File: config.mk
export PLATFORM = ihp-sg13g2
export DESIGN_NAME = mem_wb_stage
export DESIGN_NICKNAME = d
export VERILOG_FILES = /design/src/rtl/mem_wb_stage_pkg.sv /design/src/rtl/sp_reg.sv /design/src/rtl/mem_wb_stage.sv
export SDC_FILE = /design/constraint.sdc
export NUM_CORES = 1
export LEC_CHECK = 0
export BUFFER_PORTS_ARGS = -buffer_cell sg13g2_buf_1
export CORE_ASPECT_RATIO = 1.5
export CORE_MARGIN = 20
export CORE_UTILIZATION = 45
export CTS_BUF_LIST = sg13g2_buf_8
export DETAILED_ROUTE_END_ITERATION = 8
export PLACE_DENSITY = 0.75
export SETUP_SLACK_MARGIN = 0.5
export SLEW_MARGIN = 20
export SYNTH_ARGS = -nofsm -noshare
export SYNTH_HDL_FRONTEND = slang
export SYNTH_SLANG_ARGS = --single-unit
File: constraint.sdc
create_clock -name CLK -period 1.04 [get_ports CLK]
set_input_delay 0.052 -clock CLK [delete_from_list [all_inputs] [get_ports CLK]]
set_output_delay 0.052 -clock CLK [all_outputs]
set_load 0.005 [all_outputs]
File: src/rtl/mem_wb_stage_pkg.sv
// Shared types for the memory/writeback stage.
// Holds the MEMOP encodings, FSM states and the reset value of SP.
package mem_wb_stage_pkg;

    typedef enum logic [1:0] {
        MEMOP_ALU   = 2'd0,
        MEMOP_LOAD  = 2'd1,
        MEMOP_STORE = 2'd2,
        MEMOP_PUSH  = 2'd3
    } memop_e;

    typedef enum logic {
        ST_IDLE     = 1'b0,
        ST_MEM_WAIT = 1'b1
    } state_e;

    localparam logic [15:0] SP_INIT_DEF = 16'h00FF;

endpackage

File: src/rtl/sp_reg.sv
// Architectural stack-pointer register.
// Ports: CLK, RESET (sync, high), i_ld load enable, i_d next value, o_q current SP.
module sp_reg #(
    parameter logic [15:0] RST_VAL = 16'h00FF
) (
    input  logic        CLK,
    input  logic        RESET,
    input  logic        i_ld,
    input  logic [15:0] i_d,
    output logic [15:0] o_q
);

    logic [15:0] r_q;

    always_ff @(posedge CLK) begin
        if (RESET) begin
            r_q <= RST_VAL;
        end else if (i_ld) begin
            r_q <= i_d;
        end
    end

    assign o_q = r_q;

endmodule

File: src/rtl/mem_wb_stage.sv
// Memory-access / writeback stage: ALU writeback, load, store, push.
// Ports: VALID_IN/READY_OUT handshake, op inputs, MEM_* bus, WB_* strobe, SP, BRANCH_OUT, MEM_ERR.
module mem_wb_stage
    import mem_wb_stage_pkg::*;
#(
    parameter logic [15:0] SP_INIT     = SP_INIT_DEF,
    parameter int          REG_ADDR_W  = 3,
    parameter int          MEM_TIMEOUT = 255
) (
    input  logic                  CLK,
    input  logic                  RESET,
    input  logic                  VALID_IN,
    output logic                  READY_OUT,
    input  logic [1:0]            MEMOP,
    input  logic [15:0]           ALU_OUT,
    input  logic [15:0]           SP_ADDR,
    input  logic [15:0]           STORE_DATA,
    input  logic                  REG_WE,
    input  logic [REG_ADDR_W-1:0] DEST,
    input  logic                  BRANCHING,
    output logic [15:0]           SP,
    output logic                  MEM_REQ,
    output logic                  MEM_WE,
    output logic [15:0]           MEM_ADDR,
    output logic [15:0]           MEM_WDATA,
    input  logic [15:0]           MEM_RDATA,
    input  logic                  MEM_ACK,
    output logic                  WB_EN,
    output logic [REG_ADDR_W-1:0] WB_ADDR,
    output logic [15:0]           WB_DATA,
    output logic                  BRANCH_OUT,
    output logic                  MEM_ERR
);

    // Abort fires on the edge where the counter would reach MEM_TIMEOUT.
    localparam logic [7:0] LP_TMO_LAST = 8'(MEM_TIMEOUT - 1);

    state_e                r_state;
    memop_e                r_op;
    logic [REG_ADDR_W-1:0] r_dest;
    logic                  r_reg_we;
    logic [7:0]            r_cnt;
    logic                  r_mem_req;
    logic                  r_mem_we;
    logic [15:0]           r_mem_addr;
    logic [15:0]           r_mem_wdata;
    logic                  r_wb_en;
    logic [REG_ADDR_W-1:0] r_wb_addr;
    logic [15:0]           r_wb_data;
    logic                  r_branch;
    logic                  r_mem_err;

    state_e w_next;
    memop_e w_op;
    logic   w_accept;
    logic   w_ack;
    logic   w_expire;
    logic   w_sp_ld;

    always_comb begin
        w_op     = memop_e'(MEMOP);
        w_accept = VALID_IN && (r_state == ST_IDLE);
        w_ack    = (r_state == ST_MEM_WAIT) && MEM_ACK;
        // Ack on the expiry edge wins over the timeout.
        w_expire = (r_state == ST_MEM_WAIT) && !MEM_ACK &&
                   (r_cnt == LP_TMO_LAST);
        w_sp_ld  = w_ack && (r_op == MEMOP_PUSH);
        w_next   = r_state;
        case (r_state)
            ST_IDLE: begin
                if (w_accept && (w_op != MEMOP_ALU)) begin
                    w_next = ST_MEM_WAIT;
                end
            end
            ST_MEM_WAIT: begin
                if (w_ack || w_expire) begin
                    w_next = ST_IDLE;
                end
            end
            default: w_next = ST_IDLE;
        endcase
    end

    always_ff @(posedge CLK) begin
        if (RESET) begin
            r_state     <= ST_IDLE;
            r_op        <= MEMOP_ALU;
            r_dest      <= '0;
            r_reg_we    <= 1'b0;
            r_cnt       <= 8'd0;
            r_mem_req   <= 1'b0;
            r_mem_we    <= 1'b0;
            r_mem_addr  <= 16'd0;
            r_mem_wdata <= 16'd0;
            r_wb_en     <= 1'b0;
            r_wb_addr   <= '0;
            r_wb_data   <= 16'd0;
            r_branch    <= 1'b0;
            r_mem_err   <= 1'b0;
        end else begin
            r_state   <= w_next;
            r_wb_en   <= 1'b0;
            r_mem_err <= 1'b0;
            r_branch  <= w_accept && BRANCHING;
            if (w_accept) begin
                if (w_op == MEMOP_ALU) begin
                    r_wb_en   <= REG_WE;
                    r_wb_addr <= DEST;
                    r_wb_data <= ALU_OUT;
                end else begin
                    r_op       <= w_op;
                    r_dest     <= DEST;
                    // Only loads may write the register file.
                    r_reg_we   <= REG_WE && (w_op == MEMOP_LOAD);
                    r_cnt      <= 8'd0;
                    r_mem_req  <= 1'b1;
                    r_mem_we   <= (w_op != MEMOP_LOAD);
                    r_mem_addr <= (w_op == MEMOP_PUSH) ? SP_ADDR : ALU_OUT;
                    if (w_op != MEMOP_LOAD) begin
                        r_mem_wdata <= STORE_DATA;
                    end
                end
            end
            if (w_ack) begin
                r_mem_req <= 1'b0;
                r_cnt     <= 8'd0;
                if (r_op == MEMOP_LOAD) begin
                    r_wb_en   <= r_reg_we;
                    r_wb_addr <= r_dest;
                    r_wb_data <= MEM_RDATA;
                end
            end else if (w_expire) begin
                r_mem_req <= 1'b0;
                r_mem_err <= 1'b1;
                r_cnt     <= 8'd0;
            end else if (r_state == ST_MEM_WAIT) begin
                r_cnt <= r_cnt + 8'd1;
            end
        end
    end

    // SP takes the latched push address, which already wraps at 16 bits.
    sp_reg #(
        .RST_VAL (SP_INIT)
    ) u_sp_reg (
        .CLK   (CLK),
        .RESET (RESET),
        .i_ld  (w_sp_ld),
        .i_d   (r_mem_addr),
        .o_q   (SP)
    );

    assign READY_OUT  = (r_state == ST_IDLE);
    assign MEM_REQ    = r_mem_req;
    assign MEM_WE     = r_mem_we;
    assign MEM_ADDR   = r_mem_addr;
    assign MEM_WDATA  = r_mem_wdata;
    assign WB_EN      = r_wb_en;
    assign WB_ADDR    = r_wb_addr;
    assign WB_DATA    = r_wb_data;
    assign BRANCH_OUT = r_branch;
    assign MEM_ERR    = r_mem_err;

endmodule

; Word level (Yosys, flattened, before mapping)
; Cells that the tools add are included.
[totals]
register_bits = 87
in_bits = 75
output_inout_bits = 73
wordCells = 63
[classes]
n_addsub = 1
eq_ne = 7
n_mux = 20
bitwise = 2
n_reduce_logical = 18
[op_table]
columns = cell, count
row1 = $mux W16, 5
row2 = $mux W8, 3
row3 = $mux W3, 4
row4 = $add A8 B1 Y8 const B, 1
row5 = $eq A8 B8 Y1 const B, 1
row6 = $logic_and A1 B1 Y1, 8
row7 = $mux W1, 7
row8 = $eq A2 B1 Y1 const B, 2
row9 = $eq A2 B2 Y1 const B, 2
row10 = $reduce_and A2 Y1, 2
row11 = $reduce_bool A2 Y1, 2
row12 = $reduce_and A3 Y1, 1
row13 = $reduce_or A3 Y1, 1
row14 = $logic_not A2 Y1, 1
row15 = $ne A2 B1 Y1 const B, 1
row16 = $ne A2 B2 Y1 const B, 1
row17 = $not A1 Y1, 2
row18 = $pmux W1 S2, 1
row19 = $reduce_or A2 Y1, 1
row20 = $logic_not A1 Y1, 1
row21 = $logic_or A1 B1 Y1, 1

; Logic depth before layout (Yosys ltp)
[depth]
ltp_word = 6
depth_mapped = 7

; Modules after synthesis
; Synthesis repeated with hierarchy kept, for this count alone.
[unflattened]
cells_unflattened = 457
area_unflattened_um2 = 7850.9
[by_module_without_submodules]
columns = mod, n_inst, cells_per_inst, area_each_um2, seq_area_each_um2
row1 = mem_wb_stage, 1, 396, 6531.8, 3478.2
row2 = sp_reg, 1, 61, 1319.1, 783.8

; Worst setup path after synthesis
; Ideal clock, no wire load.
[synth_path]
path_kind = flip-flop to flip-flop
startpoint = register r_state
endpoint = register u_sp_reg.r_q[6], in the netlist u_sp_reg.o_q[6]
t_arrival_ns = 0.854
t_required_ns = 0.921
slack_ns = 0.066
path_stages_with_launch = 8
n_path_buf = 3
path_cell_list = dfrbpq_1 > buf_8 > nand3_1 > or2_1 > buf_4 > buf_8 > mux2_1 > or2_1
[synth_via]
elab_chain_len = 2
[synth_lines]
columns = element, line_no
row1 = start: declaration, mem_wb_stage.sv:38  ; state_e r_state;
row2 = start signal: assignment, mem_wb_stage.sv:101  ; r_state <= w_next;
row3 = $logic_and A1 B1 Y1, mem_wb_stage.sv:63  ; w_ack = (r_state == ST_MEM_WAIT) && MEM_ACK;
row4 = $logic_and A1 B1 Y1, mem_wb_stage.sv:67  ; w_sp_ld = w_ack && (r_op == MEMOP_PUSH);
row5 = end signal: assignment, sp_reg.sv:19  ; r_q <= i_d;
row6 = end: declaration, sp_reg.sv:13  ; logic [15:0] r_q;
; No other way between the ends.
; A chain may end at the register's enable or synchronous reset.

; Worst setup path after layout
[layout_path]
startpoint = register r_cnt[6]
endpoint = register r_cnt[3]
[layout_via]
elab_chain_len = 3
[layout_lines]
columns = element, line_no
row1 = start: declaration, mem_wb_stage.sv:42  ; logic [7:0] r_cnt;
row2 = start signal: assignment, mem_wb_stage.sv:137  ; r_cnt <= r_cnt + 8'd1;
row3 = $eq A8 B8 Y1, mem_wb_stage.sv:66  ; (r_cnt == LP_TMO_LAST);
row4 = $logic_and A1 B1 Y1, mem_wb_stage.sv:65  ; w_expire = (r_state == ST_MEM_WAIT) && !MEM_ACK &&
row5 = $reduce_or A3 Y1 (no source line), -
; No other way between the ends.

==> metrics.txt <==
largest area contributor in the netlist=dfrbpq_1; I/O Buffers=147; Sw Ratio=0.181; Layout Nets=912; Min-Delay Path Depth=3; #FFs+latches synth=87; P per Cell Area=624 mW/mm²; Final Max Tran Viols=0; largest net degree at the start of global routing=17; Psw=1.42 mW; share of cells above drive strength 1=0.361; Leak Pwr=357 nW; Root Driver=buf_8; dpl hpwl=15.8 mm; sequential share of power=0.606; unrepaired setup endpoints after global routing=true; vias in the first global route=4,510; CTS sink cnt=87; Filler Cell Count=690; critical path type=reg -> reg; Max-slew headroom=0.917; first-pass GRT wire length=32.6 mm; outcome=finished, violations left; Mean Syn Cell Area=16.9 µm²; YS warnings=1; failing checks=fanout limit; clock skew=7.02 ps; maximum buffer depth of the clock tree=2; r2r startpoint=r_cnt[6]; startpoint types=flip-flop; CTS tree=built; largest stage delay on the critical path=200 ps; wl on Metal2=12.1 mm; sequential area share after synthesis=0.551; Vias=4,524; combinational share of power=0.121; initial core utilization=0.469; Overflow after GRT=0; ANT nets after route=0; worst r2r path cells=5; Int Pwr=6.40 mW; Netlist cell types=27; Hold Slack=20.8 ps; critical path's slowest cell=dfrbpq_2; final setup fails=0; worst slack, placed=25.9 ps; TritonCTS Buffers=17; critical path, cell by cell=and4_1 -> nand4_1 -> buf_2 -> a21oi_2 -> nor4_2; Tmin final=1020 ps; synthesized netlist cell count=458; P&R area growth vs syn=61.7%; core area=0.0165 mm²; Worst-Skew Late Latency=230 ps; setup slack after layout=20.9 ps; Routed WL=22.1 mm; worst min-delay path category=in -> reg; CTS H-tree lvls=4; top cells by area, synth=dfrbpq_1 55%, mux2_1 6.1%, nand2_1 5.9%; DRC=0; Max Cap Viol=0; synthesized area=0.00774 mm²; r2r endpoint=r_cnt[3]; site row count=41; post-DR vias/cell=5.32; routed wl Metal4=973 µm; drt wl/cell=26.0 µm; CP Capture Type=flip-flop; Max IR drop VDD=6.92 mV; DRT Pass-1 Iters=4; Power Total=7.81 mW; clock power share=0.272; Hold Fails Final Rpt=0; DR iter-0 viols=295; Clock Pin Slew Worst Setup and Hold Paths=30 ps; Tot GR Track Use=0.100; Max Fclk=981 MHz; Worst Path Required=1140 ps; gpl congestion=0.586; Arrival @ worst endpoint=1120 ps; max-fanout violation count=1; Hold Path Sink=r_reg_we; worst-path fanout max=5; number of I/O pins=148; DIE AREA=0.0295 mm²; die height=201 µm; part of the cycle the worst path needs=0.980; Worst Max-Slew Pin Slew=209 ps; tap cells=0; antenna violations before repair=0; Metal3 WL post-DR=8.96 mm; FF-to-FF setup slack=20 ps; diodes inserted=0; die width=147 µm; share of the synthesized area in the top cell type=0.551; worst hold start=REG_WE
==> metrics by stage <==
stage | TNS [ps] | instance area, µm² | cells | util
floorplan | 0 | 8640 | 544 | -
global placement | 0 | 9870 | 720 | 0.598
detailed placement | 0 | 9870 | 720 | 0.598
CTS | 0 | 12100 | 838 | 0.733
global route | -11.6 | 12500 | 850 | 0.758
finish | 0 | 12500 | 850 | 0.758
==> what timing repair did <==
item | CTS | global route
resized for setup | 218 | 53
hold buffers | 21 | 1
pin swaps | 27 | 18
endpoints found under the hold margin | 21 | 1
setup buffers | 65 | 11
endpoints found under the setup margin | 160 | 160
==> layer usage <==
metal   vias to the layer above  part of all wire  track usage
Metal5                        -            0.0019            0
Metal4                        5             0.044      0.00206
Metal3                      141              0.41        0.139
Metal2                     2049              0.55        0.279
Metal1                     2329                 -            -
==> critical path: cells and delay by family, from the launching register on <==
kind	cells	cell delay, ps
and+or+nand+nor	3	400
DFF	1	200
AOI/OAI and AO/OA	1	160
buffers and inverters	1	130
==> layout by cell type (no fill, tap or decap), types with 4 or more instances in the layout <==
master	n
tiehi	87
nor3_2	34
nand2_1	37
o21ai_1	23
nand4_1	5
buf_2	83
a221oi_1	4
or2_1	11
dfrbpq_2	56
and3_1	19
nand3_1	24
nor2_2	19
buf_4	5
buf_8	50
a21oi_2	26
inv_1	22
nand2_2	26
mux2_1	26
dfrbpq_1	31
nor3_1	6
a21oi_1	11
buf_1	162
nor2_1	42
dlygate4sd3_1	22
==> registers in the layout (all words and copies together), names as in the netlist, 2 cells and up <==
name,cells
r_cnt,8
WB_ADDR,3
u_sp_reg.o_q,16
r_dest,3
r_op,2
WB_DATA,16
MEM_ADDR,16
MEM_WDATA,16
==> logic make-up (layout without fill, tap and decap cells) <==
logic type	count (synthesis)	count (layout)	share of synthesized area
AOI/OAI and AO/OA	64	64	0.0778
xor gates and xnor gates	1	1	0.00188
buffers and inverters	42	348	0.0443
DFF	87	87	0.551
muxes	26	26	0.0609
other	1	87	0.000938
and+or+nand+nor	237	237	0.263
==> synth_stat cells, drive strengths merged <==
master and instances:
nand2 63, nor4 3, nor2b 2, nand4 5, nand2b 3, xor2 1, a221oi 4, mux2 26
dfrbpq 87, nand3 24, nor3 40, and3 19, buf 34, tiehi 1, or2 11, o21ai 23
a21oi 37, and2 1, nand3b 2, nor2 61, and4 3, inv 8
==> worst max path at each step <==
stage                     startpoint               to  slack, ps
final                       r_cnt[6]         r_cnt[3]         20
after global routing         r_state         r_cnt[3]        -10
after CTS                    r_state  u_sp_reg.o_q[4]         80
after detailed placement     r_state       WB_ADDR[1]         30
after global placement      MEMOP[1]       WB_ADDR[2]         60
after floorplan              r_state  u_sp_reg.o_q[6]         80
==> power groups by stage <==
| stage | logic [mW] | clock network [mW] | registers (mW) |
|---|---|---|---|
| after floorplan | 0.360 | 0 | 4.74 |
| after global placement | 0.598 | 0 | 4.75 |
| after detailed placement | 0.611 | 0 | 4.76 |
| after CTS | 0.876 | 2.19 | 4.72 |
| after global routing | 1.02 | 2.31 | 4.74 |
| final | 0.947 | 2.13 | 4.74 |
==> cell type report <==
class,count,area [µm²],area share
timing repair buffer,308,3270,0.262
clock buffer,17,401,0.0320
multi-input combinational,328,3700,0.296
tie,87,631,0.0505
inverter,8,56.2,0.00450
sequential,87,4360,0.349
clock inverter,15,81.6,0.00653
Power figures use the tool's default switching activity.
